### src/rtl/kernel_fifo_sink.sv
// kernel_fifo_sink
//
// Consumer end of an HLS ap_fifo output stream (din / full_n / write). It
// buffers kernel words in a bounded FIFO, drains them at a fixed maximum rate
// and XOR-folds each drained word down to one nibble for board-level pins. It
// also counts the words accepted per run and flags a count that differs from
// EXPECTED_WORDS when the run finishes.
//
// Optional feature: define KERNEL_FIFO_SINK_BACKPRESSURE_EN to add periodic
// backpressure. fifo_full_n is then forced low one cycle in every BP_PERIOD
// while a run is active.
//
// Ports:
//   ap_clk       clock, all logic on the rising edge
//   ap_rst       synchronous active-high reset
//   ap_start     kernel start; opens a run when idle
//   ap_done      kernel done pulse; ends the accept phase of a run
//   fifo_din     kernel stream data
//   fifo_write   kernel write strobe
//   fifo_full_n  not-full back to the kernel
//   data_out     XOR-folded drained word (holds while data_valid is low)
//   data_valid   data_out qualifier
//   word_count   words accepted in the current or last run (saturating)
//   count_err    word_count != EXPECTED_WORDS at the end of the last run
//   ovf_err      sticky: a write arrived while fifo_full_n was low
//   run_done     one-cycle pulse once a run is drained and checked

module kernel_fifo_sink #(
  parameter int DATA_WIDTH     = 32,
  parameter int FIFO_DEPTH     = 16,
  parameter int DRAIN_INV      = 1,
  parameter int EXPECTED_WORDS = 64,
  parameter int BP_PERIOD      = 8
) (
  input  logic                  ap_clk,
  input  logic                  ap_rst,
  input  logic                  ap_start,
  input  logic                  ap_done,
  input  logic [DATA_WIDTH-1:0] fifo_din,
  input  logic                  fifo_write,
  output logic                  fifo_full_n,
  output logic [3:0]            data_out,
  output logic                  data_valid,
  output logic [15:0]           word_count,
  output logic                  count_err,
  output logic                  ovf_err,
  output logic                  run_done
);

  localparam int AW      = $clog2(FIFO_DEPTH);
  localparam int DCW     = (DRAIN_INV > 1) ? $clog2(DRAIN_INV) : 1;
  localparam int NIBBLES = DATA_WIDTH / 4;

  localparam logic [AW:0]    DEPTH_L    = (AW + 1)'(FIFO_DEPTH);
  localparam logic [DCW-1:0] DRAIN_LAST = DCW'(DRAIN_INV - 1);
  localparam logic [15:0]    EXPECT_L   = 16'(EXPECTED_WORDS);

  localparam logic [1:0] S_IDLE  = 2'd0;
  localparam logic [1:0] S_RUN   = 2'd1;
  localparam logic [1:0] S_DRAIN = 2'd2;
  localparam logic [1:0] S_DONE  = 2'd3;

  // Elaboration-time guard against parameter values the logic cannot support.
  if (((DATA_WIDTH % 4) != 0) || (DATA_WIDTH < 4) || (FIFO_DEPTH < 2) ||
      ((FIFO_DEPTH & (FIFO_DEPTH - 1)) != 0) || (DRAIN_INV < 1) ||
      (BP_PERIOD < 2) || (EXPECTED_WORDS < 0) || (EXPECTED_WORDS > 65535)) begin : g_bad_params
    $error("kernel_fifo_sink: illegal parameter combination");
  end

  logic [DATA_WIDTH-1:0] mem_q [FIFO_DEPTH];
  logic [AW-1:0]         wr_ptr_q, wr_ptr_d;
  logic [AW-1:0]         rd_ptr_q, rd_ptr_d;
  logic [AW:0]           occ_q, occ_d;
  logic [DCW-1:0]        drain_cnt_q, drain_cnt_d;
  logic [1:0]            state_q, state_d;
  logic [DATA_WIDTH-1:0] rd_word_q;
  logic                  rd_valid_q;
  logic [3:0]            data_out_q, fold_d;
  logic                  data_valid_q;
  logic [15:0]           word_count_q, word_count_d;
  logic                  count_err_q, count_err_d;
  logic                  ovf_err_q, ovf_err_d;
  logic                  bp_block;
  logic                  push, pop;

`ifdef KERNEL_FIFO_SINK_BACKPRESSURE_EN
  localparam int            BW      = $clog2(BP_PERIOD);
  localparam logic [BW-1:0] BP_LAST = BW'(BP_PERIOD - 1);

  logic [BW-1:0] bp_cnt_q, bp_cnt_d;

  assign bp_cnt_d = (bp_cnt_q == BP_LAST) ? '0 : bp_cnt_q + BW'(1);

  always_ff @(posedge ap_clk) begin
    if (ap_rst) bp_cnt_q <= '0;
    else        bp_cnt_q <= bp_cnt_d;
  end

  // The stall slot only bites while a run is open; idle and DONE ignore it.
  assign bp_block = (bp_cnt_q == BP_LAST) && ((state_q == S_RUN) || (state_q == S_DRAIN));
`else
  assign bp_block = 1'b0;
`endif

  // full_n is based on occupancy before any same-cycle pop, so a full FIFO
  // that is popping this cycle still refuses the incoming write.
  assign fifo_full_n = (occ_q != DEPTH_L) && (state_q != S_DONE) && !bp_block;
  assign push        = fifo_write && fifo_full_n;
  assign pop         = (drain_cnt_q == '0) && (occ_q != '0);

  assign drain_cnt_d = (drain_cnt_q == DRAIN_LAST) ? '0 : drain_cnt_q + DCW'(1);
  assign wr_ptr_d    = push ? wr_ptr_q + AW'(1) : wr_ptr_q;
  assign rd_ptr_d    = pop  ? rd_ptr_q + AW'(1) : rd_ptr_q;
  assign ovf_err_d   = ovf_err_q || (fifo_write && !fifo_full_n);

  always_comb begin
    occ_d = occ_q;
    if (push && !pop)      occ_d = occ_q + (AW + 1)'(1);
    else if (!push && pop) occ_d = occ_q - (AW + 1)'(1);
  end

  always_comb begin
    fold_d = '0;
    for (int i = 0; i < NIBBLES; i++) begin
      fold_d = fold_d ^ rd_word_q[i*4 +: 4];
    end
  end

  // Run control. DRAIN also waits for the read stage to empty so that
  // run_done lands strictly after the last data_valid of the run.
  always_comb begin
    state_d      = state_q;
    word_count_d = word_count_q;
    count_err_d  = count_err_q;
    if (push && (word_count_q != 16'hFFFF)) word_count_d = word_count_q + 16'd1;
    case (state_q)
      S_IDLE: begin
        if (ap_start) begin
          state_d      = S_RUN;
          word_count_d = push ? 16'd1 : 16'd0;
          count_err_d  = 1'b0;
        end
      end
      S_RUN: begin
        if (ap_done) state_d = S_DRAIN;
      end
      S_DRAIN: begin
        if ((occ_q == '0) && !push && !rd_valid_q) state_d = S_DONE;
      end
      S_DONE: begin
        count_err_d = (word_count_q != EXPECT_L);
        state_d     = S_IDLE;
      end
      default: state_d = S_IDLE;
    endcase
  end

  // Storage array carries no reset; occupancy and pointers define its contents.
  always_ff @(posedge ap_clk) begin
    if (push) mem_q[wr_ptr_q] <= fifo_din;
  end

  always_ff @(posedge ap_clk) begin
    if (ap_rst) begin
      wr_ptr_q     <= '0;
      rd_ptr_q     <= '0;
      occ_q        <= '0;
      drain_cnt_q  <= '0;
      state_q      <= S_IDLE;
      rd_word_q    <= '0;
      rd_valid_q   <= 1'b0;
      data_out_q   <= '0;
      data_valid_q <= 1'b0;
      word_count_q <= '0;
      count_err_q  <= 1'b0;
      ovf_err_q    <= 1'b0;
    end else begin
      wr_ptr_q     <= wr_ptr_d;
      rd_ptr_q     <= rd_ptr_d;
      occ_q        <= occ_d;
      drain_cnt_q  <= drain_cnt_d;
      state_q      <= state_d;
      rd_valid_q   <= pop;
      if (pop) rd_word_q <= mem_q[rd_ptr_q];
      data_valid_q <= rd_valid_q;
      if (rd_valid_q) data_out_q <= fold_d;
      word_count_q <= word_count_d;
      count_err_q  <= count_err_d;
      ovf_err_q    <= ovf_err_d;
    end
  end

  assign data_out   = data_out_q;
  assign data_valid = data_valid_q;
  assign word_count = word_count_q;
  assign count_err  = count_err_q;
  assign ovf_err    = ovf_err_q;
  assign run_done   = (state_q == S_DONE);

endmodule

### config.mk
export PLATFORM = asap7
export DESIGN_NAME = kernel_fifo_sink
export DESIGN_NICKNAME = d
export VERILOG_FILES = /design/src/rtl/kernel_fifo_sink.sv
export SDC_FILE = /design/constraint.sdc
export NUM_CORES = 1
export LEC_CHECK = 0
export BUFFER_PORTS_ARGS = -buffer_cell BUFx2_ASAP7_75t_R
export CORE_UTILIZATION = 50
export CORNER = TC
export CTS_CLUSTER_DIAMETER = 5
export DETAILED_ROUTE_END_ITERATION = 7
export PLACE_DENSITY_LB_ADDON = 0.3
export SYNTH_ARGS = -nofsm -noshare
export SYNTH_HDL_FRONTEND = slang
export SYNTH_SLANG_ARGS = --single-unit
### constraint.sdc
# times in ps, capacitances in fF
create_clock -name ap_clk -period 435 [get_ports ap_clk]
set_input_delay 21.75 -clock ap_clk [delete_from_list [all_inputs] [get_ports ap_clk]]
set_output_delay 21.75 -clock ap_clk [all_outputs]
set_load 10 [all_outputs]
==> impl_metrics.ini, run 1 <==
[worst_setup_path]
cp_max_fo = 32
critPathKind = reg -> reg
crit_end = mem_q[12][22]$_DFFE_PP_
r2r_slack_ps = 49
rr_worst_depth = 8
cp.arrival_ps = 477
reg2reg_to = mem_q[12][22]$_DFFE_PP_
critPathCaptureType = flip-flop
r2r_start = occ_q[2]$_SDFFE_PP0P_
required_ps = 526
cp-start-kind = flip-flop
crit_path_start = occ_q[2]$_SDFFE_PP0P_

[logic_synthesis]
yosys_warnings = 1
syn_nets = 2906
synthCells = 2867
yosys_register_bits = 584
async_flop_share_pct = 0
ys_seq_area_share_pct = 44.6
synthFlopType = DFFHQNx1
synth_area_per_cell_sq_um = 0.133
syn_area_sq_um = 382
synth_cell_types = 41

[clocking]
clock_sinks = 584
clk_path_buf_depth = 3
clk_pin_slew_ps = 12
tritoncts = done
holdBufCountCts = 126
cts.repair.resized = 0
clk-insertion-delay-late_ps = 102
postCtsSetupBuffers = 0
cts-htree-levels = 3
cts_buffers = 78
cts_root_buf = BUFx8

[pwr]
leakage_nw = 401
peakVddDrop_mv = 5.42
total_power_mw = 6.43
power.density_nw_per_um2 = 15100

[detailed_routing]
vias = 25400
vias_per_cell = 7.83
wl_m3_um = 3810
drc_errors = 0
wl_um = 8060
route.m4.wl_um = 820
m2Wirelength_um = 3270
wl_per_cell_um = 2.48
first_iter_violations = 592
drt_pass1_iterations = 4
postRouteAntennaNets = 0

[floorplan]
die_h_um = 29.6
die_x_um = 29.6
io_pins = 62
die_area_sq_um = 877
rows = 102
coreArea_sq_um = 760
initial_core_util_pct = 50.2

[global_route]
grt.total_usage_pct = 11.1
overflow = 0
grt_max_degree = 94
grt_first_pass_wirelength_um = 12500
grt_pass1_vias = 23100

[sta]
period_minus_slack_ps = 386
tns_ps = 0
slew_viol_final = 0
finalHoldViolCount = 0
finalSetupViolations = 0
rsz0062_at_grt = no
timing.final.ws_setup_ps = 49.1
max_freq_mhz = 2590
period_share_pct = 88.7
skew_ps = 10.5
max_slew_margin_pct = 25.6
worst_pin_slew_ps = 238

[layout]
fin_cells = 3246
fill_cells = 3529
diodes = 0
drive_above_1_share_pct = 29.3
nNetsFinal = 2964
area_delta_synth_final_pct = 11.4
fin_util_pct = 55.9

[place]
place_hpwl_um = 4450
dp_worst_setup_slack_ps = 56.5
gp_congestion = 0.554
placedCellCount = 2974
io_buffers = 61

[run_status]
status = finished, final reports clean

[flow_run]
drv_cap = 0

[min_path]
worstHoldPathCells = 4
min-delay-path-class = in -> reg
-- cell families (layout without fill, tap and decap cells) --
group / count (synthesis) / after routing / share of synthesized area [%]
compound gates: 1029 / 1029 / 27.0
xor+xnor: 37 / 37 / 1.56
fa+ha+maj: 2 / 2 / 0.107
buf+inv: 344 / 467 / 6.52
flops: 584 / 584 / 44.6
other cells: 1 / 1 / 0.0115
simple gates: 870 / 870 / 20.1
-- how the worst min path moves through the flow --
| stage | to | slack (ps) | startpoint |
|---|---|---|---|
| after floorplan | mem_q[11][0]$_DFFE_PP_ | 30 | fifo_din[0] |
| after global placement | mem_q[10][29]$_DFFE_PP_ | 52 | mem_q[10][29]$_DFFE_PP_ |
| after detailed placement | mem_q[3][20]$_DFFE_PP_ | 52 | mem_q[3][20]$_DFFE_PP_ |
| after CTS | mem_q[12][20]$_DFFE_PP_ | 0.02 | fifo_din[20] |
| after global routing | mem_q[9][29]$_DFFE_PP_ | 0.5 | fifo_din[29] |
| final | count_err$_SDFFE_PP0P_ | 1 | ap_rst |
-- flip-flops by register name, indices dropped and copies added (netlist names), 2 cells and up --
| signal | count |
|---|---|
| word_count | 16 |
| rd_ptr_q | 4 |
| occ_q | 5 |
| rd_word_q | 32 |
| state_q | 2 |
| wr_ptr_q | 4 |
| data_out | 4 |
| mem_q | 512 |
-- cells in the final DEF, fill, tap and decap left out, types with 28 or more instances in the layout --
cell type,count
AO21x1,650
DFFHQNx1,582
AOI21x1,34
BUFx3,28
OA21x2,35
NOR2x1,475
AO221x1,54
AO22x1,54
BUFx16f,74
XNOR2x2,32
AO21x2,76
INVx1,85
OAI21x1,31
OA211x2,56
NAND2x1,94
AND2x2,232
BUFx2,192
-- final cells by class --
type                       instances  area (sq um)  share of cell area [%]
multi-input combinational       1938           186                    43.8
sequential                       584           170                    40.1
clock buffer                     100          28.5                    6.71
timing repair buffer             236          19.3                    4.54
clock inverter                    45          9.23                    2.17
tap                              256          7.46                    1.76
inverter                          86          3.81                   0.895
tie                                1        0.0437                  0.0103
-- layer usage --
metal	part of all wire [%]	GRT usage (%)
M7	0	0
M6	0.074	0
M5	1.9	1.92
M4	10	2.38
M3	47	21.6
M2	41	28.1
-- cell usage after synthesis, drive strengths merged (9+ instances only) --
cell | n | share of area (%)
XNOR2 | 33 | 1.4
AND3 | 22 | 0.51
OR2 | 9 | 0.23
NAND2 | 95 | 2.2
AO221 | 54 | 2.1
INV | 86 | 0.99
OA22 | 27 | 1.0
AO21 | 726 | 17
OA21 | 35 | 0.94
OR3 | 14 | 0.32
AND4 | 12 | 0.33
AND2 | 232 | 5.3
OA211 | 56 | 1.7
AO22 | 54 | 1.9
DFFHQN | 584 | 45
BUF | 258 | 5.5
OA33 | 10 | 0.38
NOR2 | 475 | 11
AOI21 | 34 | 1.0
OAI21 | 31 | 0.95
-- stage by stage --
| stage | cell area, sq um | hold WS, ps |
|---|---|---|
| floorplan | 382 | 29.9 |
| global placement | 378 | 51.7 |
| detailed placement | 378 | 52.4 |
| CTS | 425 | 0.0178 |
| global route | 425 | 0.545 |
| finish | 425 | 0.996 |
-- power by group --
part           total, mW  switching (mW)  internal [mW]  leakage, nW
clock network       2.32           0.869           1.45         51.9
logic               1.69           0.755          0.937          221
registers           2.42           0.239           2.18          128
total               6.43            1.86           4.57          401
-- worst max-delay path, cell delays in order, from the launching register on --
cell,delay [ps]
DFFHQNx1,70
AND4x2,40
AOI21x1,36
BUFx3,39
AND4x1,44
BUFx6f,27
NOR2x1,26
AO21x1,26
BUFx2,20
No activity file was read; power rests on OpenSTA's default activity.
==> inputs of run 2 (changes only) <==
--- a/config.mk
+++ b/config.mk
@@ -6,6 +6,8 @@
 export NUM_CORES = 1
 export LEC_CHECK = 0
 export BUFFER_PORTS_ARGS = -buffer_cell BUFx2_ASAP7_75t_R
+export CELL_PAD_IN_SITES_DETAIL_PLACEMENT = 0
+export CELL_PAD_IN_SITES_GLOBAL_PLACEMENT = 1
 export CORE_UTILIZATION = 50
 export CORNER = TC
 export CTS_CLUSTER_DIAMETER = 5
==> constraint.sdc (replaced) <==
# times in ps, capacitances in fF
create_clock -name ap_clk -period 360 [get_ports ap_clk]
set_input_delay 18 -clock ap_clk [delete_from_list [all_inputs] [get_ports ap_clk]]
set_output_delay 18 -clock ap_clk [all_outputs]
set_load 10 [all_outputs]
==> impl_metrics.ini, run 2 (synthesis gave the netlist of run 1 again) <==
[floorplan]
die_h_um = 29.6
die_area_sq_um = 877
rows = 102
initial_core_util_pct = 50.2
coreArea_sq_um = 760
io_pins = 62
die_x_um = 29.6

[detailed_routing]
vias = 25500
drt_pass1_iterations = 5
drc_errors = 0
postRouteAntennaNets = 0
first_iter_violations = 539
vias_per_cell = 7.75
wl_per_cell_um = 2.53
wl_um = 8320

[clocking]
cts-htree-levels = 3
clk_pin_slew_ps = 12
tritoncts = done
cts_buffers = 82
clk_path_buf_depth = 3
postCtsSetupBuffers = 0
clk-insertion-delay-late_ps = 102
cts_root_buf = BUFx8
clock_sinks = 584

[sta]
finalSetupViolations = 0
whs_ps = 4.73
finalHoldViolCount = 0
period_minus_slack_ps = 356
max_freq_mhz = 2810
slew_viol_final = 0
rsz0062_at_grt = no
worst_pin_slew_ps = 191
tns_ps = 0
max_slew_margin_pct = 40.2
skew_ps = 9.88
period_share_pct = 98.8

[layout]
fill_cells = 3797
fin_cells = 3289
regArea_sq_um = 170
top_register = mem_q
area_delta_synth_final_pct = 12.0
layout_common_cells = AO21x1 (650), DFFHQNx1 (582), NOR2x1 (475)
final_cell_area_sq_um = 427
multi_input_area_sq_um = 186
largest_reg_flops = 512
diodes = 0
final_common_cell = AO21x1
nNetsFinal = 3006
drive_above_1_share_pct = 30.3

[worst_setup_path]
critical_path_buf_inv_count = 3
crit_family = simple AND/OR/NAND/NOR gates
cp_max_fo = 36
path_cells = AND4x2 > AOI211x1 > BUFx3 > AND4x1 > BUFx6f > NOR2x1 > AO21x1 > BUFx2
cp-start-kind = flip-flop
r2r_start = occ_q[1]$_SDFFE_PP0P_
critPathSlowestCell = DFFHQNx1
required_ps = 444
r2r_slack_ps = 4
critPathCaptureType = flip-flop
cpPeakStageDelay_ps = 60
crit_path_start = occ_q[1]$_SDFFE_PP0P_
cp.arrival_ps = 439
critPathKind = reg -> reg

[place]
gp_congestion = 0.549
placedCellCount = 2996
io_buffers = 61
postPlaceCellArea_sq_um = 382
place_hpwl_um = 4650

[global_route]
grt_max_degree = 119
overflow = 0
grt_pass1_vias = 22900
grt.total_usage_pct = 11.4
grt_first_pass_wirelength_um = 12600

[pwr]
power.density_nw_per_um2 = 18300
peakVddDrop_mv = 6.52
pwr-share-comb_pct = 26.6
leakage_nw = 413
total_power_mw = 7.83
clockPowerShare_pct = 36.2
intPower_mw = 5.63
p_sw_share_pct = 28.1
p_sw_mw = 2.20
pwr-share-seq_pct = 37.1

[min_path]
min-delay-path-class = in -> reg
min_from = fifo_din[29]

[run_status]
status = finished, final reports clean

[flow_run]
drv_cap = 0
-- run 2: changes by cell type in the layout (fill, tap and decap cells not counted), moves of 8 or more --
cell | previous run | this run
BUFx10 | 9 | 17
BUFx2 | 192 | 211
BUFx6f | 16 | 29
CKINVDCx6p67 | 9 | 1
INVx3 | 4 | 14
-- run 2: metrics by stage --
stage	util, %	worst slack, ps
floorplan	-	-24.7
detailed placement	50.2	10.8
finish	56.2	4.22
global placement	50.2	20.3
global route	56.2	0.181
CTS	56.2	4.81
-- run 2: layout make-up --
class	instances	share of cell area, %
Multi-Input combinational cell	1938	43.6
Tap cell	256	1.75
Tie cell	1	0.0102
Sequential cell	584	39.9
Inverter	86	0.901
Clock buffer	115	7.20
Clock inverter	35	1.02
Timing Repair Buffer	274	5.66
-- run 2: power groups by stage --
| stage | combinational (mW) | sequential [mW] | clock [mW] |
|---|---|---|---|
| detailed placement | 2.03 | 2.95 | 0 |
| finish | 2.08 | 2.91 | 2.84 |
| floorplan | 1.81 | 2.92 | 0 |
| global placement | 2.02 | 2.95 | 0 |
| global route | 2.18 | 2.93 | 2.93 |
| CTS | 2.08 | 2.91 | 2.85 |
-- run 2: repair_timing --
action                                 4_1_cts  5_1_grt
hold buffers                               143        0
resized for setup                            0        1
endpoints found under the hold margin      530        0
setup endpoints to repair                    0        4
-- run 2: worst paths after layout --
check                                 end  depth (start not counted)
setup / recovery    mem_q[6][8]$_DFFE_PP_                          8
hold / removal     mem_q[5][29]$_DFFE_PP_                          4
hold reg to reg   mem_q[10][11]$_DFFE_PP_                          1
setup reg to reg    mem_q[6][8]$_DFFE_PP_                          8
-- run 2: worst min-delay path, stage by stage --
cell	delay, ps
BUFx2	15
BUFx2	18
BUFx2	37
AO21x1	30
-- run 2: routing by layer --
layer	vias to the layer above	GRT usage, %	wire [um]
M7	-	0	0
M6	0	0	0
M4	142	2.30	784
M1	9906	-	-
M2	14100	28.7	3460
M3	1324	22.4	3930
M5	0	2.01	144
==> inputs of run 3 (changes only) <==
--- a/config.mk
+++ b/config.mk
@@ -12,6 +12,8 @@
 export CORNER = TC
 export CTS_CLUSTER_DIAMETER = 5
 export DETAILED_ROUTE_END_ITERATION = 7
+export GPL_TIMING_DRIVEN = 0
+export MAX_ROUTING_LAYER = M5
 export PLACE_DENSITY_LB_ADDON = 0.3
 export SYNTH_ARGS = -nofsm -noshare
 export SYNTH_HDL_FRONTEND = slang
==> impl_metrics.ini, run 3 (synthesis gave the netlist of run 1 again) <==
[sta]
whs_ps = 5.63
tns_ps = 0
period_minus_slack_ps = 356
finalHoldViolCount = 0
max_slew_margin_pct = 67.5
slew_viol_final = 0
period_share_pct = 98.8
rsz0062_at_grt = yes
max_freq_mhz = 2810
worst_pin_slew_ps = 104
skew_ps = 12.3
finalSetupViolations = 0

[clocking]
clk-insertion-delay-late_ps = 107
clock_sinks = 584
tritoncts = done
cts-htree-levels = 3
clk_pin_slew_ps = 13
cts_buffers = 81
cts_root_buf = BUFx8
clk_path_buf_depth = 3

[worst_setup_path]
critical_path_buf_inv_count = 4
cp-start-kind = flip-flop
r2r_slack_ps = 4
critPathCaptureType = flip-flop
required_ps = 457
cp.arrival_ps = 453
crit_family = simple AND/OR/NAND/NOR gates
critPathKind = reg -> reg
cp_max_fo = 6
path_cells = AND4x2 > AO21x1 > BUFx6f > BUFx6f > AND2x4 > INVx3 > FAx1 > AND3x1 > INVx1 > OR3x1 > AND4x1 > AO21x1
cpPeakStageDelay_ps = 54
critPathSlowestCell = DFFHQNx1

[pwr]
leakage_nw = 435
total_power_mw = 8.12
power.density_nw_per_um2 = 18100
peakVddDrop_mv = 6.80

[detailed_routing]
postRouteAntennaNets = 0
first_iter_violations = 612
wl_per_cell_um = 3.05
wl_um = 10700
vias = 28200
drt_pass1_iterations = 7
vias_per_cell = 8.01
drc_errors = 0

[place]
place_hpwl_um = 7670
gp_congestion = 0.682
io_buffers = 55
postPlaceCellArea_sq_um = 393

[global_route]
grt_max_degree = 18
overflow = 0
grt_pass1_vias = 25100
grt_first_pass_wirelength_um = 15300
grt.total_usage_pct = 19.0

[layout]
largest_reg_flops = 512
top_register = mem_q
layout_common_cells = AO21x1 (650), DFFHQNx1 (583), NOR2x1 (475)
drive_above_1_share_pct = 35.1
diodes = 0
final_cell_area_sq_um = 447
final_common_cell = AO21x1
nNetsFinal = 3231
area_delta_synth_final_pct = 17.3
fin_util_pct = 58.9

[floorplan]
die_x_um = 29.6
coreArea_sq_um = 760
initial_core_util_pct = 50.2
die_area_sq_um = 877
rows = 102
io_pins = 62
die_h_um = 29.6

[run_status]
status = finished, final reports clean

[flow_run]
drv_cap = 0

[min_path]
min-delay-path-class = in -> reg
-- run 3: what timing repair did --
| action | 4_1_cts | 5_1_grt |
|---|---|---|
| hold buffers | 168 | 0 |
| gates resized for setup | 2 | 8 |
| endpoints found under the setup margin | 19 | 44 |
| setup buffers | 10 | 9 |
| pin swaps | 4 | 8 |
| endpoints found under the hold margin | 557 | 0 |
-- run 3: metrics by stage --
| stage | std cells | worst slack [ps] |
|---|---|---|
| finish | 3517 | 4.26 |
| global route | 3517 | -4.11 |
| CTS | 3508 | 0.594 |
| detailed placement | 3178 | -52.1 |
| global placement | 3178 | -50.8 |
| floorplan | 2867 | -24.7 |
-- run 3: worst paths after layout --
path / from / endpoint / depth (start not counted)
worst max-delay path: occ_q[3]$_SDFFE_PP0P_ / occ_q[4]$_SDFFE_PP0P_ / 12
worst min-delay path: fifo_din[12] / mem_q[12][12]$_DFFE_PP_ / 5
worst max register to register: occ_q[3]$_SDFFE_PP0P_ / occ_q[4]$_SDFFE_PP0P_ / 12
worst min register to register: mem_q[15][29]$_DFFE_PP_ / mem_q[15][29]$_DFFE_PP_ / 1
-- run 3: final cells by class --
type,count,area (sq um)
tie,1,0.0437
timing repair buffer,242,18.0
sequential,584,170
tap,256,7.46
multi-input combinational,1938,186
inverter,86,3.81
buffer,258,21.4
clock inverter,46,9.96
fill,3828,313
clock buffer,106,30.1
-- run 3: power by group --
group          switching (mW)  internal (mW)  leakage (nW)
Combinational            1.03           1.21           251
Clock                    1.10           1.87          55.2
Sequential              0.276           2.63           128
Total                    2.40           5.71           435
-- run 3: metal layers --
layer	wire, um	part of all wire [%]	global-route usage [%]	vias up
M3	5030	47	28.9	2089
M5	190	1.8	2.04	0
M2	3960	37	34.6	15500
M4	1540	14	5.63	196
M7	0	0	-	-
M1	-	-	-	10400
M6	0	0	-	0
-- run 3: worst min-delay path, cell delays in order --
cell and delay [ps]:
BUFx2 15, BUFx2 17, BUFx2 21, BUFx2 28, AO21x1 25
